$ cat src/rtl/demux_1to4_buf.sv
// demux_1to4_buf: routes one input word per cycle to one of four
// independent per-channel FIFOs, each drained by its own consumer.
module demux_1to4_buf #(
    parameter int WIDTH = 16,
    parameter int DEPTH = 2
) (
    input  logic               clk,
    input  logic               rst,
    input  logic [WIDTH-1:0]   in_data,
    input  logic [1:0]         in_sel,
    input  logic               in_valid,
    output logic               in_ready,
    output logic [4*WIDTH-1:0] out_data,
    output logic [3:0]         out_valid,
    input  logic [3:0]         out_ready,
    output logic [7:0]         occ,
    output logic [15:0]        drop_cnt
);

    localparam int AW = (DEPTH > 1) ? $clog2(DEPTH) : 1;
    localparam int CW = AW + 1;

    logic [3:0] full;
    logic [3:0] push;
    logic [3:0] pop;

    // Readiness depends only on the selected channel's fill state, never on out_ready.
    always_comb begin
        in_ready = ~full[in_sel];
    end

    // Count cycles where a valid word could not be accepted; wraps naturally.
    always_ff @(posedge clk) begin
        if (rst) begin
            drop_cnt <= '0;
        end else if (in_valid && !in_ready) begin
            drop_cnt <= drop_cnt + 16'd1;
        end
    end

    for (genvar k = 0; k < 4; k++) begin : g_chan
        logic [WIDTH-1:0] mem [DEPTH];
        logic [AW-1:0]    wr_ptr;
        logic [AW-1:0]    rd_ptr;
        logic [CW-1:0]    count;

        assign full[k]      = (count == CW'(DEPTH));
        assign out_valid[k] = (count != '0);
        assign push[k]      = in_valid && in_ready && (in_sel == 2'(k));
        assign pop[k]       = out_valid[k] && out_ready[k];

        // Storage write; contents need no reset since count gates visibility.
        always_ff @(posedge clk) begin
            if (!rst && push[k]) begin
                mem[wr_ptr] <= in_data;
            end
        end

        // Pointer and occupancy bookkeeping; reset discards buffered words.
        always_ff @(posedge clk) begin
            if (rst) begin
                wr_ptr <= '0;
                rd_ptr <= '0;
                count  <= '0;
            end else begin
                if (push[k]) begin
                    wr_ptr <= wr_ptr + 1'b1;
                end
                if (pop[k]) begin
                    rd_ptr <= rd_ptr + 1'b1;
                end
                case ({push[k], pop[k]})
                    2'b10:   count <= count + 1'b1;
                    2'b01:   count <= count - 1'b1;
                    default: count <= count;
                endcase
            end
        end

        // Head word presented only while the channel holds data; saturating occupancy.
        always_comb begin
            out_data[k*WIDTH +: WIDTH] = out_valid[k] ? mem[rd_ptr] : '0;
            occ[2*k +: 2] = (count > CW'(3)) ? 2'd3 : count[1:0];
        end
    end

endmodule

$ cat config.mk
export PLATFORM = ihp-sg13g2
export DESIGN_NAME = demux_1to4_buf
export DESIGN_NICKNAME = d
export VERILOG_FILES = /design/src/rtl/demux_1to4_buf.sv
export SDC_FILE = /design/constraint.sdc
export NUM_CORES = 1
export LEC_CHECK = 0
export ABC_CLOCK_PERIOD_IN_PS = 1300
export BUFFER_PORTS_ARGS = -buffer_cell sg13g2_buf_2
export CORE_MARGIN = 24
export CORE_UTILIZATION = 38
export CTS_CLUSTER_DIAMETER = 150
export DETAILED_ROUTE_END_ITERATION = 10
export PLACE_DENSITY_LB_ADDON = 0.2
export SLEW_MARGIN = 20
export SYNTH_ARGS = -nofsm -noshare
export SYNTH_HDL_FRONTEND = slang
export SYNTH_SLANG_ARGS = --single-unit
$ cat constraint.sdc
create_clock -name clk -period 1.3 [get_ports clk]
set_input_delay 0 -clock clk [delete_from_list [all_inputs] [get_ports clk]]
set_output_delay 0 -clock clk [all_outputs]
set_load 0.01 [all_outputs]
======== After elaboration in Yosys (flattened, before gate mapping) ========
Memory sizes are Yosys's and may differ from the RTL's. A register that Yosys moved wholly into a read port is not among the register bits.
Index checks and enable logic that the tools add are counted.
storage, ports and cells
  memory bits (writable) .................. 128
  flip-flop bits (word level) ............. 32
  ROM bits ................................ 0
  memories kept ........................... 4
  logic and storage cells ................. 101
  latch bits .............................. 0
operators by class
  bitwise logic cells ..................... 1
  div/mod/pow operators ................... 0
  reduce and logical (&&, ||, !) cells .... 24
  shifts and indexed selects .............. 0
  mux-type cells .......................... 26
  equal/unequal tests ..................... 15
  magnitude comparators ................... 1
  multiply operators ...................... 0
  add/sub/neg operators ................... 17
memory list
  memory         depth  bits a word  read ports  clocked after Yosys merged registers in  wr ports  RTL line  source
  g_chan[0].mem  2      16           1           1                                        1         42        logic [WIDTH-1:0] mem [DEPTH];
  g_chan[1].mem  2      16           1           1                                        1         42
  g_chan[2].mem  2      16           1           1                                        1         42
  g_chan[3].mem  2      16           1           1                                        1         42
operator list
  kind                     number
  $mux W16                 4
  $eq A2 B2 Y1 const B     10
  $mux W1                  17
  $add A16 B1 Y16 const B  1
  $pmux W2 S2              4
  $reduce_bool A2 Y1       8
  $logic_and A1 B1 Y1      14
  $eq A2 B1 Y1 const B     5
  $add A1 B1 Y1 const B    8
  $add A2 B1 Y2 const B    4
  $sub A2 B1 Y2 const B    4
  $lt A2 B3 Y1 const B     1
  $bmux W1 S2              1
  $logic_not A2 Y1         1
  $logic_not A1 Y1         1
  $not A1 Y1               1

======== Logic depth before layout (Yosys ltp) ========
Gate-level depths: netlist of run 1.
  depth in word-level cells ............... 9
  gate-level depth with buffers ........... 8
  gate-level depth less buffers ........... 4

======== Least setup slack after synthesis of run 1 ========
OpenSTA, ideal clock, no wires.
  kind .................................... flip-flop to flip-flop
  start ................................... register g_chan[3].count[0]
  end ..................................... register drop_cnt[10]
  cell stages (with the launch flop) ...... 7
  buffers on the path ..................... 2
  slack ................................... 0.126 ns
  clock period less this slack ............ 1.174 ns
  arrival ................................. 1.053 ns
  path through ............................ dfrbpq_1 > buf_8 > nand2b_2 > mux4_1 > buf_4 > nor4_2 > mux2_1
on the way
  longest elaborated chain between the ends .. 4
RTL lines
  what                           RTL line  source
  start, declared                45        logic [CW-1:0] count;
  start signal, assigned         73        2'b10: count <= count + 1'b1;
  start signal, assigned         74        2'b01: count <= count - 1'b1;
  start signal, assigned         75        default: count <= count;
  $eq A2 B2 Y1                   47        assign full[k] = (count == CW'(DEPTH));
  $bmux W1 S2                    29        in_ready = ~full[in_sel];
  $mux W1 (not written as such)  29
  $logic_and A1 B1 Y1            36        end else if (in_valid && !in_ready) begin
  end signal, assigned           37        drop_cnt <= drop_cnt + 16'd1;
  end, declared                  17        output logic [15:0] drop_cnt
No other way between the ends. The select of a mux whose other input is x is not followed.
A chain may end at the register's enable or synchronous reset.

======== Worst setup path after layout of run 1 ========
  start ................................... register g_chan[0].count[0]
  end ..................................... register g_chan[0].count[1]
on the way
  longest elaborated chain between the ends .. 8
  elaborated cells on any way between the ends .. 14
RTL lines
  what                                                      RTL line  source
  start, declared                                           45
  start signal, assigned                                    73
  start signal, assigned                                    74
  start signal, assigned                                    75
  $eq A2 B2 Y1                                              47
  $bmux W1 S2                                               29
  $mux W1 (not written as such)                             29
  $not A1 Y1                                                29
  $logic_and A1 B1 Y1 (2 in a row)                          49        assign push[k] = in_valid && in_ready && (in_sel == 2'(k));
  $eq A2 B1 Y1 / $eq A2 B2 Y1 (equally long branches)       72        case ({push[k], pop[k]})
  $pmux W2 S2 / $reduce_bool A2 Y1 (equally long branches)  --
Several ways; a longest one is shown, not always the timed one. The select of a mux whose other input is x is not followed.

==> flow_metrics.tcl, run 1 <==
set metrics [dict create \
    cts.reportedPaths.clkPinSlew_ps 30 \
    syn-instance-count 732 \
    detailedRoute.firstPassIterationCount 4 \
    cts_made_buffers 49 \
    critPathRequiredTime_ps 1540 \
    worst_hold_path_type "in2reg" \
    via_count 5670 \
    vdd_ir_drop_max_v 0.01641 \
    dp_hpwl_mm 21.59 \
    via_count_of_the_first_global_routing_pass 6112 \
    drc 0 \
    final_number_of_setup_violating_endpoints 0 \
    ant_nets 0 \
    unrepaired_setup_endpoints_after_global_routing "true" \
    post_synth_main_area_contributors "sg13g2_dfrbpq_1 55%, sg13g2_mux2_1 18%, sg13g2_a21oi_1 4.5%" \
    cpMaxStageDelayCell "sg13g2_dlygate4sd3_1" \
    grt_max_degree 17 \
    leakagePower_uw 1.299 \
    synth-seq-area-share 0.5497 \
    htree_levels 5 \
    violations "fanout limit" \
    floorplan.io_pins 118 \
    multiInputGateArea_sq_um 5743 \
    cell_type_with_the_largest_total_area_after_synthesis "sg13g2_dfrbpq_1" \
    synth_cell_types 31 \
    die_h_um 244.1 \
    combined_flip_flop_and_latch_cell_area_sq_um 8036 \
    grt-ovfl-total 0 \
    number_of_antenna_violations_at_the_first_check_in_global_routing 0 \
    ys.warnings.count 1 \
    grt_pass1_wl_mm 42.01 \
    power_per_cell_area_nw_per_um2 766.9 \
    number_of_max_fanout_violations_in_the_final_report 1 \
    area_inside_the_core_boundary_sq_um 37750 \
    finalHoldViolCount 0 \
    final_layout_size_suffix_gt1_frac 0.1977 \
    dominant_cell_by_count_in_the_synthesized_netlist "sg13g2_dfrbpq_1" \
    worst-path-max-fanout 5 \
    worst_clock_skew_ps 6.411 \
    critical_path.max_stage_delay_ps 390 \
    finish.utilization 0.5030 \
    die_area_sq_um 59590 \
    synth.cell_area_sq_um 14610 \
    classification_of_the_worst_setup_path "reg2reg" \
    worst_ep_arrival_time_ps 1470 \
    post-synth-top-area-fraction 0.5497 \
    cts_tree "done" \
    synthToLayoutAreaGrowth_pct 29.94 \
    final_net_count 1141 \
    grt_util_all_layers 0.06179 \
    hold_ws_ps 35.03 \
    vias_per_cell 5.072 \
    fp-row-count 51 \
    fin_crit_ps 1232 \
    cp_cell_sequence "buf_1 > inv_1 > nor4_1 > o21ai_1 > dlygate4sd3_1 > a21oi_1" \
    antenna_cells 0 \
    design_power_total_uw 14560 \
    clock_sink_count 164 \
    maxSlewViolCount 0 \
    avgSynthCellArea_sq_um 19.97 \
    synth-seq-cells 164 \
    layout.filler_cells 2127 \
    tap_cells 0 \
    period_share 0.9475 \
    fmax_mhz 811.8 \
    routed_wl_mm 27.86 \
    dominantRegCellSynth "sg13g2_dfrbpq_1" \
    startpoint_type "register" \
    clock_path_buffers 3 \
    chipWidth_um 244.1 \
    detail_route.wl_per_cell_um 24.92 \
    port_buffers 117 \
    drv_cap 0 \
    gp_congestion 0.5197 \
    drt_iter0_drc 194 \
    synth_top_cells_by_count "164 x sg13g2_dfrbpq_1, 144 x sg13g2_mux2_1, 72 x sg13g2_a21oi_1, 71 x sg13g2_nand2_1, 70 x sg13g2_nand2b_1" \
    initial_core_util 0.3871 \
    slew_headroom 0.9070 \
    endpoint_kind "register" \
    run_status "finished, violations left" \
    clk-insertion-delay-late_ps 370 \
    worst_slew_pin_tran_ps 233.3 \
    cts_root_buffer "sg13g2_buf_8" \
]
==> timing repair <==
action | CTS | global route
setup buffers | 0 | 10
pin swaps | 0 | 2
hold buffers | 28 | 0
resized for setup | 6 | 10
endpoints found under the hold margin | 145 | 0
endpoints found under the setup margin | 50 | 39
==> worst max-delay path, delay by kind of cell (launching register included) <==
family / cells / cell delay (ps)
and+or+nand+nor: 1 / 190
DFF: 1 / 170
AOI/OAI and AO/OA: 2 / 170
buffers and inverters: 3 / 570
==> path summary, 6_finish.rpt <==
check,startpoint,endpoint,slack (ps),cells past startpoint
max,g_chan[0].count[0],g_chan[0].count[1],70,6
min,in_sel[0],g_chan[3].wr_ptr,40,5
max reg2reg,g_chan[0].count[0],g_chan[0].count[1],70,6
min reg2reg,g_chan[2].mem[1][12],g_chan[2].mem[1][12],310,1
==> cells by family after synthesis <==
group	after synthesis	share of synthesized area
buffers and inverters	87	0.05822
and+or+nand+nor	237	0.1446
AOI/OAI and AO/OA	86	0.05363
DFF	164	0.5497
other	1	0.0004966
muxes	145	0.1814
xor gates and xnor gates	12	0.01192
==> placed cells by master, fill, tap and decap left out, types with 5 or more instances in the layout <==
master	instances
sg13g2_dfrbpq_1	163
sg13g2_buf_8	37
sg13g2_nor3_1	10
sg13g2_tiehi	164
sg13g2_nor2_1	34
sg13g2_buf_2	136
sg13g2_dlygate4sd3_1	28
sg13g2_or3_1	5
sg13g2_buf_16	16
sg13g2_a21oi_1	71
sg13g2_inv_1	24
sg13g2_nand2b_1	70
sg13g2_nor2b_1	11
sg13g2_xnor2_1	10
sg13g2_buf_1	55
sg13g2_mux2_1	144
sg13g2_nand4_1	5
sg13g2_nand2_1	71
sg13g2_nor3_2	5
sg13g2_o21ai_1	13
sg13g2_buf_4	14
==> cell type report <==
cell class              instances  share of cell area
multi-input cells             480              0.3024
repair buffers                237              0.1257
clock buffers                  49             0.07920
flip-flops and latches        164              0.4231
tie cells                     164             0.06267
clock inverters                 4            0.001146
inverters                      20            0.005732
==> state kept, by name (all words and copies together) (netlist names), named ones only <==
register,cells
g_chan.count,8
g_chan.wr_ptr,4
g_chan.mem,128
drop_cnt,16
g_chan.rd_ptr,4
==> where the power goes <==
part | internal, uW | switching (uW)
logic | 641 | 442
clock network | 3660 | 1670
registers | 7890 | 269
total | 12200 | 2380
==> metrics by stage <==
| stage | setup TNS (ps) | std cells | instance area (sq um) | worst slack [ps] |
|---|---|---|---|---|
| 2_1_floorplan | 0 | 895 | 15800 | 125.7 |
| 5_1_grt | -5.043 | 1118 | 18990 | -2.783 |
| 6_report | 0 | 1118 | 18990 | 68.24 |
| 3_5_place_dp | 0 | 1027 | 16890 | 67.84 |
| 3_3_place_gp | 0 | 1027 | 16890 | 116.1 |
| 4_1_cts | 0 | 1108 | 18890 | 8.562 |
==> routing by layer <==
layer | vias to the layer above | share of wire | global-route usage | wire length, um
Metal1 | 3191 | - | - | -
Metal3 | 28 | 0.46 | 0.1047 | 12810
Metal2 | 2451 | 0.53 | 0.1465 | 14810
Metal5 | - | 0 | 0 | 0
Metal4 | 0 | 0.0084 | 0 | 234
Power figures use the tool's default switching activity.
==> inputs of run 2 (changes only) <==
- CTS_BUF_LIST: unset -> sg13g2_buf_4
==> run 2 against run 1 <==
The run still ends with fanout limit unresolved. Via count decreased by 0.34%. Clock skew increased by 5.4 ps. Hold slack improved by 210 ps. Final area decreased by 2.9%. Cell count increased by 0.81%. Global-route usage about the same. Die area unchanged. Clock power decreased by 50%. Flip-flop and latch count unchanged. Sequential power about the same. Setup slack improved by 13 ps. Critical endpoint is now drop_cnt[14]. Largest cell class unchanged. Largest power group unchanged.
==> flow_metrics.tcl, run 2 (synthesized netlist as in run 1, its figures left out) <==
set metrics [dict create \
    run_status "finished, violations left" \
    violations "fanout limit" \
    largest_register_ffs 128 \
    critical_path.max_stage_delay_ps 260 \
    cp_cell_sequence "nand2b_2 > mux4_1 > buf_1 > buf_2 > nor4_2 > mux2_1" \
    cts_root_buffer "sg13g2_buf_4" \
    power_per_cell_area_nw_per_um2 644.1 \
    drc 0 \
    final_layout_size_suffix_gt1_frac 0.2165 \
    endpoint_kind "register" \
    final_number_of_setup_violating_endpoints 0 \
    clk-insertion-delay-late_ps 390 \
    seq_power_share 0.684 \
    cellInternalPower_uw 9906 \
    worst_ep_arrival_time_ps 1490 \
    worst_slew_pin_tran_ps 231.0 \
    cpMaxStageDelayCell "sg13g2_mux4_1" \
    period_share 0.9378 \
    die_h_um 244.1 \
    total_switching_power_uw 1975 \
    finalHoldViolCount 0 \
    floorplan.io_pins 118 \
    most_common_cell_after_layout_fill_and_taps_aside "sg13g2_tiehi" \
    leakagePower_uw 1.305 \
    grt_util_all_layers 0.06158 \
    worst_clock_skew_ps 11.77 \
    area_inside_the_core_boundary_sq_um 37750 \
    vias_per_cell 5.014 \
    vdd_ir_drop_max_v 0.007617 \
    fp-row-count 51 \
    reg2reg_depth 6 \
    grt-ovfl-total 0 \
    switching_share 0.1662 \
    startpoint_type "register" \
    unrepaired_setup_endpoints_after_global_routing "true" \
    pwr-share-clk 0.222 \
    via_count 5651 \
    grt_max_degree 17 \
    gp_congestion 0.5197 \
    layout.filler_cells 2190 \
    clock_path_buffers 3 \
    antenna_cells 0 \
    dpl_worst_slack_ps 67.84 \
    clock_sink_count 164 \
    finish.utilization 0.4886 \
    layout_top_registers "g_chan.mem x128, drop_cnt x16, g_chan.count x8" \
    fmax_mhz 820.3 \
    number_of_antenna_violations_at_the_first_check_in_global_routing 0 \
    dp_hpwl_mm 21.59 \
    hold_path_startpoint "out_ready[3]" \
    via_count_of_the_first_global_routing_pass 6127 \
    port_buffers 117 \
    routed_wl_mm 28.04 \
    combined_flip_flop_and_latch_cell_area_sq_um 8040 \
    timing.rr.start "g_chan[3].count[0]" \
    classification_of_the_worst_setup_path "reg2reg" \
    min_delay_path_depth 4 \
    slew_headroom 0.9079 \
    multiInputGateArea_sq_um 5822 \
    detailedRoute.firstPassIterationCount 4 \
    cts.reportedPaths.clkPinSlew_ps 50 \
    combPwrFrac 0.093 \
    drt_iter0_drc 201 \
    drv_cap 0 \
    worstSetupStartpoint "g_chan[3].count[0]" \
    ant_nets 0 \
    largest_register "g_chan.mem" \
    number_of_max_fanout_violations_in_the_final_report 1 \
    finalWorstSetupSlack_ps 80.89 \
    mostFrequentLayoutCells "164 x sg13g2_tiehi, 161 x sg13g2_dfrbpq_1, 144 x sg13g2_mux2_1" \
    maxSlewViolCount 0 \
    htree_levels 5 \
    synthToLayoutAreaGrowth_pct 26.22 \
    cts_made_buffers 49 \
    detail_route.wl_per_cell_um 24.88 \
    worst_hold_path_type "in2reg" \
    critPathRequiredTime_ps 1570 \
    final_net_count 1150 \
    worst-path-max-fanout 4 \
    die_area_sq_um 59590 \
    cts_tree "done" \
    fin_crit_ps 1219 \
    grt_pass1_wl_mm 42.01 \
    chipWidth_um 244.1 \
    initial_core_util 0.3871 \
    tap_cells 0 \
]
[run 2: layer usage]
| layer | wire length (um) | global-route usage |
|---|---|---|
| Metal2 | 14940 | 0.1445 |
| Metal3 | 12860 | 0.1056 |
| Metal4 | 246 | 0 |
| Metal5 | 0 | 0 |
[run 2: final timing paths]
path | endpoint | slack (ps)
worst max register to register | drop_cnt[14] | 80
worst min-delay path | g_chan[3].count[1] | 250
worst max-delay path | drop_cnt[14] | 80
worst min register to register | g_chan[2].mem[1][4] | 320
[run 2: timing repair]
| action | in CTS | in global routing |
|---|---|---|
| setup buffers | 3 | 15 |
| setup endpoints to repair | 56 | 58 |
| endpoints found under the hold margin | 147 | 0 |
| pin swaps | 0 | 3 |
| hold buffers | 29 | 0 |
| resized for setup | 9 | 35 |
[run 2: through the flow]
step	cells	setup TNS, ps	total power [uW]	hold slack [ps]	area [sq um]
6_report	1127	0	11880	246.0	18450
5_1_grt	1127	-62.06	12350	224.0	18450
4_1_cts	1112	0	11940	214.8	18140
3_5_place_dp	1027	0	9244	215.5	16890
3_3_place_gp	1027	0	9217	209.7	16890
2_1_floorplan	895	0	8926	136.4	15800
[run 2: cell type report]
type	instances	share of cell area
inverters	20	0.005901
multi-input cells	480	0.3156
clock buffers	49	0.03856
repair buffers	246	0.1384
flip-flops and latches	164	0.4358
clock inverters	4	0.001180
tie cells	164	0.06452
[run 2: power by group through the flow]
stage          clock network (uW)  registers (uW)  logic, uW
2_1_floorplan                   0            8120        806
3_3_place_gp                    0            8210       1010
3_5_place_dp                    0            8220       1020
4_1_cts                      2710            8140       1080
5_1_grt                      2940            8190       1230
6_report                     2640            8130       1110
[run 2: critical path, delay by kind of cell, from the launching register on]
family	cells	cell delay, ps
muxes	2	450
and+or+nand+nor	2	280
buffers and inverters	2	200
DFF	1	180
==> inputs of run 3 (changes only) <==
- CORE_UTILIZATION: 38 -> 59
==> run 3 against run 2 <==
Setup slack worse by 47 ps. Largest power group unchanged. Global-route usage increased by 2.3 points. Highest routed layer is now Metal5. Critical path depth stayed put. Total power decreased by 0.28%. Core utilization rose by 28 points. Wire length down 4.6%. Die area fell by 29%. Via count up 2.8%. The run still ends with fanout limit unresolved. Count of clock-buffer cells in the layout unchanged. Cell count fell by 0.53%. Combinational power about the same.
==> flow_metrics.tcl, run 3 (synthesized netlist as in run 1, its figures left out) <==
set metrics [dict create \
    run_status "finished, violations left" \
    violations "fanout limit" \
    endpoint_kind "register" \
    drc 0 \
    finalHoldViolCount 0 \
    mostFrequentLayoutCells "164 x sg13g2_tiehi, 158 x sg13g2_dfrbpq_1, 144 x sg13g2_mux2_1" \
    die_h_um 205.4 \
    cts.reportedPaths.clkPinSlew_ps 40 \
    worst-path-max-fanout 8 \
    cp_cell_sequence "nand2b_1 > mux4_1 > buf_2 > buf_4 > nor4_2 > mux2_1" \
    multiInputGateArea_sq_um 5743 \
    critPathRequiredTime_ps 1580 \
    largest_register "g_chan.mem" \
    dr_wl_metal4_um 371 \
    initial_core_util 0.6158 \
    htree_levels 5 \
    worst_hold_path_type "in2reg" \
    power_per_cell_area_nw_per_um2 648.1 \
    via_count 5809 \
    clk-insertion-delay-late_ps 400 \
    worst_ep_arrival_time_ps 1540 \
    final_net_count 1144 \
    clock_sink_count 164 \
    fin_crit_ps 1266 \
    route.layer.metal2.wl_mm 14.92 \
    dp_hpwl_mm 20.34 \
    synthToLayoutAreaGrowth_pct 25.09 \
    floorplan.io_pins 118 \
    via_count_of_the_first_global_routing_pass 6124 \
    cts_root_buffer "sg13g2_buf_4" \
    most_common_cell_after_layout_fill_and_taps_aside "sg13g2_tiehi" \
    grt_pass1_wl_mm 40.93 \
    number_of_max_fanout_violations_in_the_final_report 1 \
    area_inside_the_core_boundary_sq_um 23730 \
    placed_cells 1032 \
    slew_headroom 0.8951 \
    chipWidth_um 205.4 \
    die_area_sq_um 42190 \
    routed_wl_mm 26.75 \
    vdd_ir_drop_max_v 0.006751 \
    final_number_of_setup_violating_endpoints 0 \
    grt-ovfl-total 0 \
    wl_metal3_mm 11.46 \
    largest_register_ffs 128 \
    fin_cells 1121 \
    finish.utilization 0.7703 \
    period_share 0.9736 \
    tap_cells 0 \
    worst_clock_skew_ps 8.474 \
    worst-path-buf-inv 2 \
    final_layout_size_suffix_gt1_frac 0.2025 \
    number_of_antenna_violations_at_the_first_check_in_global_routing 0 \
    critical_path.max_stage_delay_ps 260 \
    startpoint_type "register" \
    drv_cap 0 \
    drt_iter0_drc 244 \
    layout.filler_cells 1001 \
    gp_congestion 0.5557 \
    cts_made_buffers 49 \
    worst_slew_pin_tran_ps 263.1 \
    grt_max_degree 17 \
    classification_of_the_worst_setup_path "reg2reg" \
    fp-row-count 40 \
    combined_flip_flop_and_latch_cell_area_sq_um 8045 \
    ant_nets 0 \
    layout_top_registers "g_chan.mem x128, drop_cnt x16, g_chan.count x8" \
    grt_util_all_layers 0.08459 \
    detail_route.wl_per_cell_um 23.86 \
    leakagePower_uw 0.4604 \
    clock_path_buffers 3 \
    detailedRoute.firstPassIterationCount 4 \
    cpMaxStageDelayCell "sg13g2_mux4_1" \
    port_buffers 117 \
    timing.critical_path.max_delay_family "multiplexers" \
    maxSlewViolCount 0 \
    antenna_cells 0 \
    vias_per_cell 5.182 \
    fmax_mhz 790.1 \
    cts_tree "done" \
    hold_ws_ps 32.54 \
]
-- run 3: worst paths after layout --
check | from | to | slack (ps) | depth (start not counted)
worst min register to register | g_chan[3].mem[1][9] | g_chan[3].mem[1][9] | 320 | 1
worst min-delay path | in_sel[0] | g_chan[3].wr_ptr | 30 | 5
worst max-delay path | g_chan[2].count[0] | drop_cnt[4] | 30 | 6
worst max register to register | g_chan[2].count[0] | drop_cnt[4] | 30 | 6
-- run 3: worst min-delay path, delay by kind of cell --
kind                      cells  cell delay (ps)
xor gates and xnor gates      1               80
buffers and inverters         1              100
and+or+nand+nor               3              210
-- run 3: metal layers --
layer   global-route usage  part of all wire  vias to the layer above
Metal1                   -                 -                     3195
Metal2              0.2142              0.56                     2545
Metal3              0.1319              0.43                       67
Metal4            0.001256             0.014                        2
Metal5                   0           0.00026                        -
-- run 3: repair_timing --
action | in CTS | in global routing
hold endpoints to repair | 147 | 0
endpoints found under the setup margin | 33 | 56
setup buffers | 1 | 10
gates resized for setup | 9 | 27
pin swaps | 0 | 2
hold buffers | 26 | 0
-- run 3: cell type report --
cell class,instances,share of cell area
Multi-Input combinational cell,480,0.3141
Sequential cell,164,0.4401
Clock buffer,49,0.03890
Tie cell,164,0.06511
Inverter,20,0.005955
Timing Repair Buffer,240,0.1347
Clock inverter,4,0.001191
-- run 3: power by group --
group          internal, uW  total [uW]  switching, uW
sequential             7870        8140            273
clock                  1390        2610           1230
combinational           647        1100            449
-- run 3: metrics by stage --
| stage | power (uW) | setup WS (ps) | setup TNS, ps | instance area [sq um] |
|---|---|---|---|---|
| floorplan | 8926 | 125.7 | 0 | 15800 |
| global placement | 9195 | 93.66 | 0 | 16900 |
| detailed placement | 9245 | 45.59 | 0 | 16900 |
| CTS | 11890 | 0.7836 | 0 | 18080 |
| global route | 12290 | -6.124 | -9.070 | 18280 |
| finish | 11850 | 34.32 | 0 | 18280 |
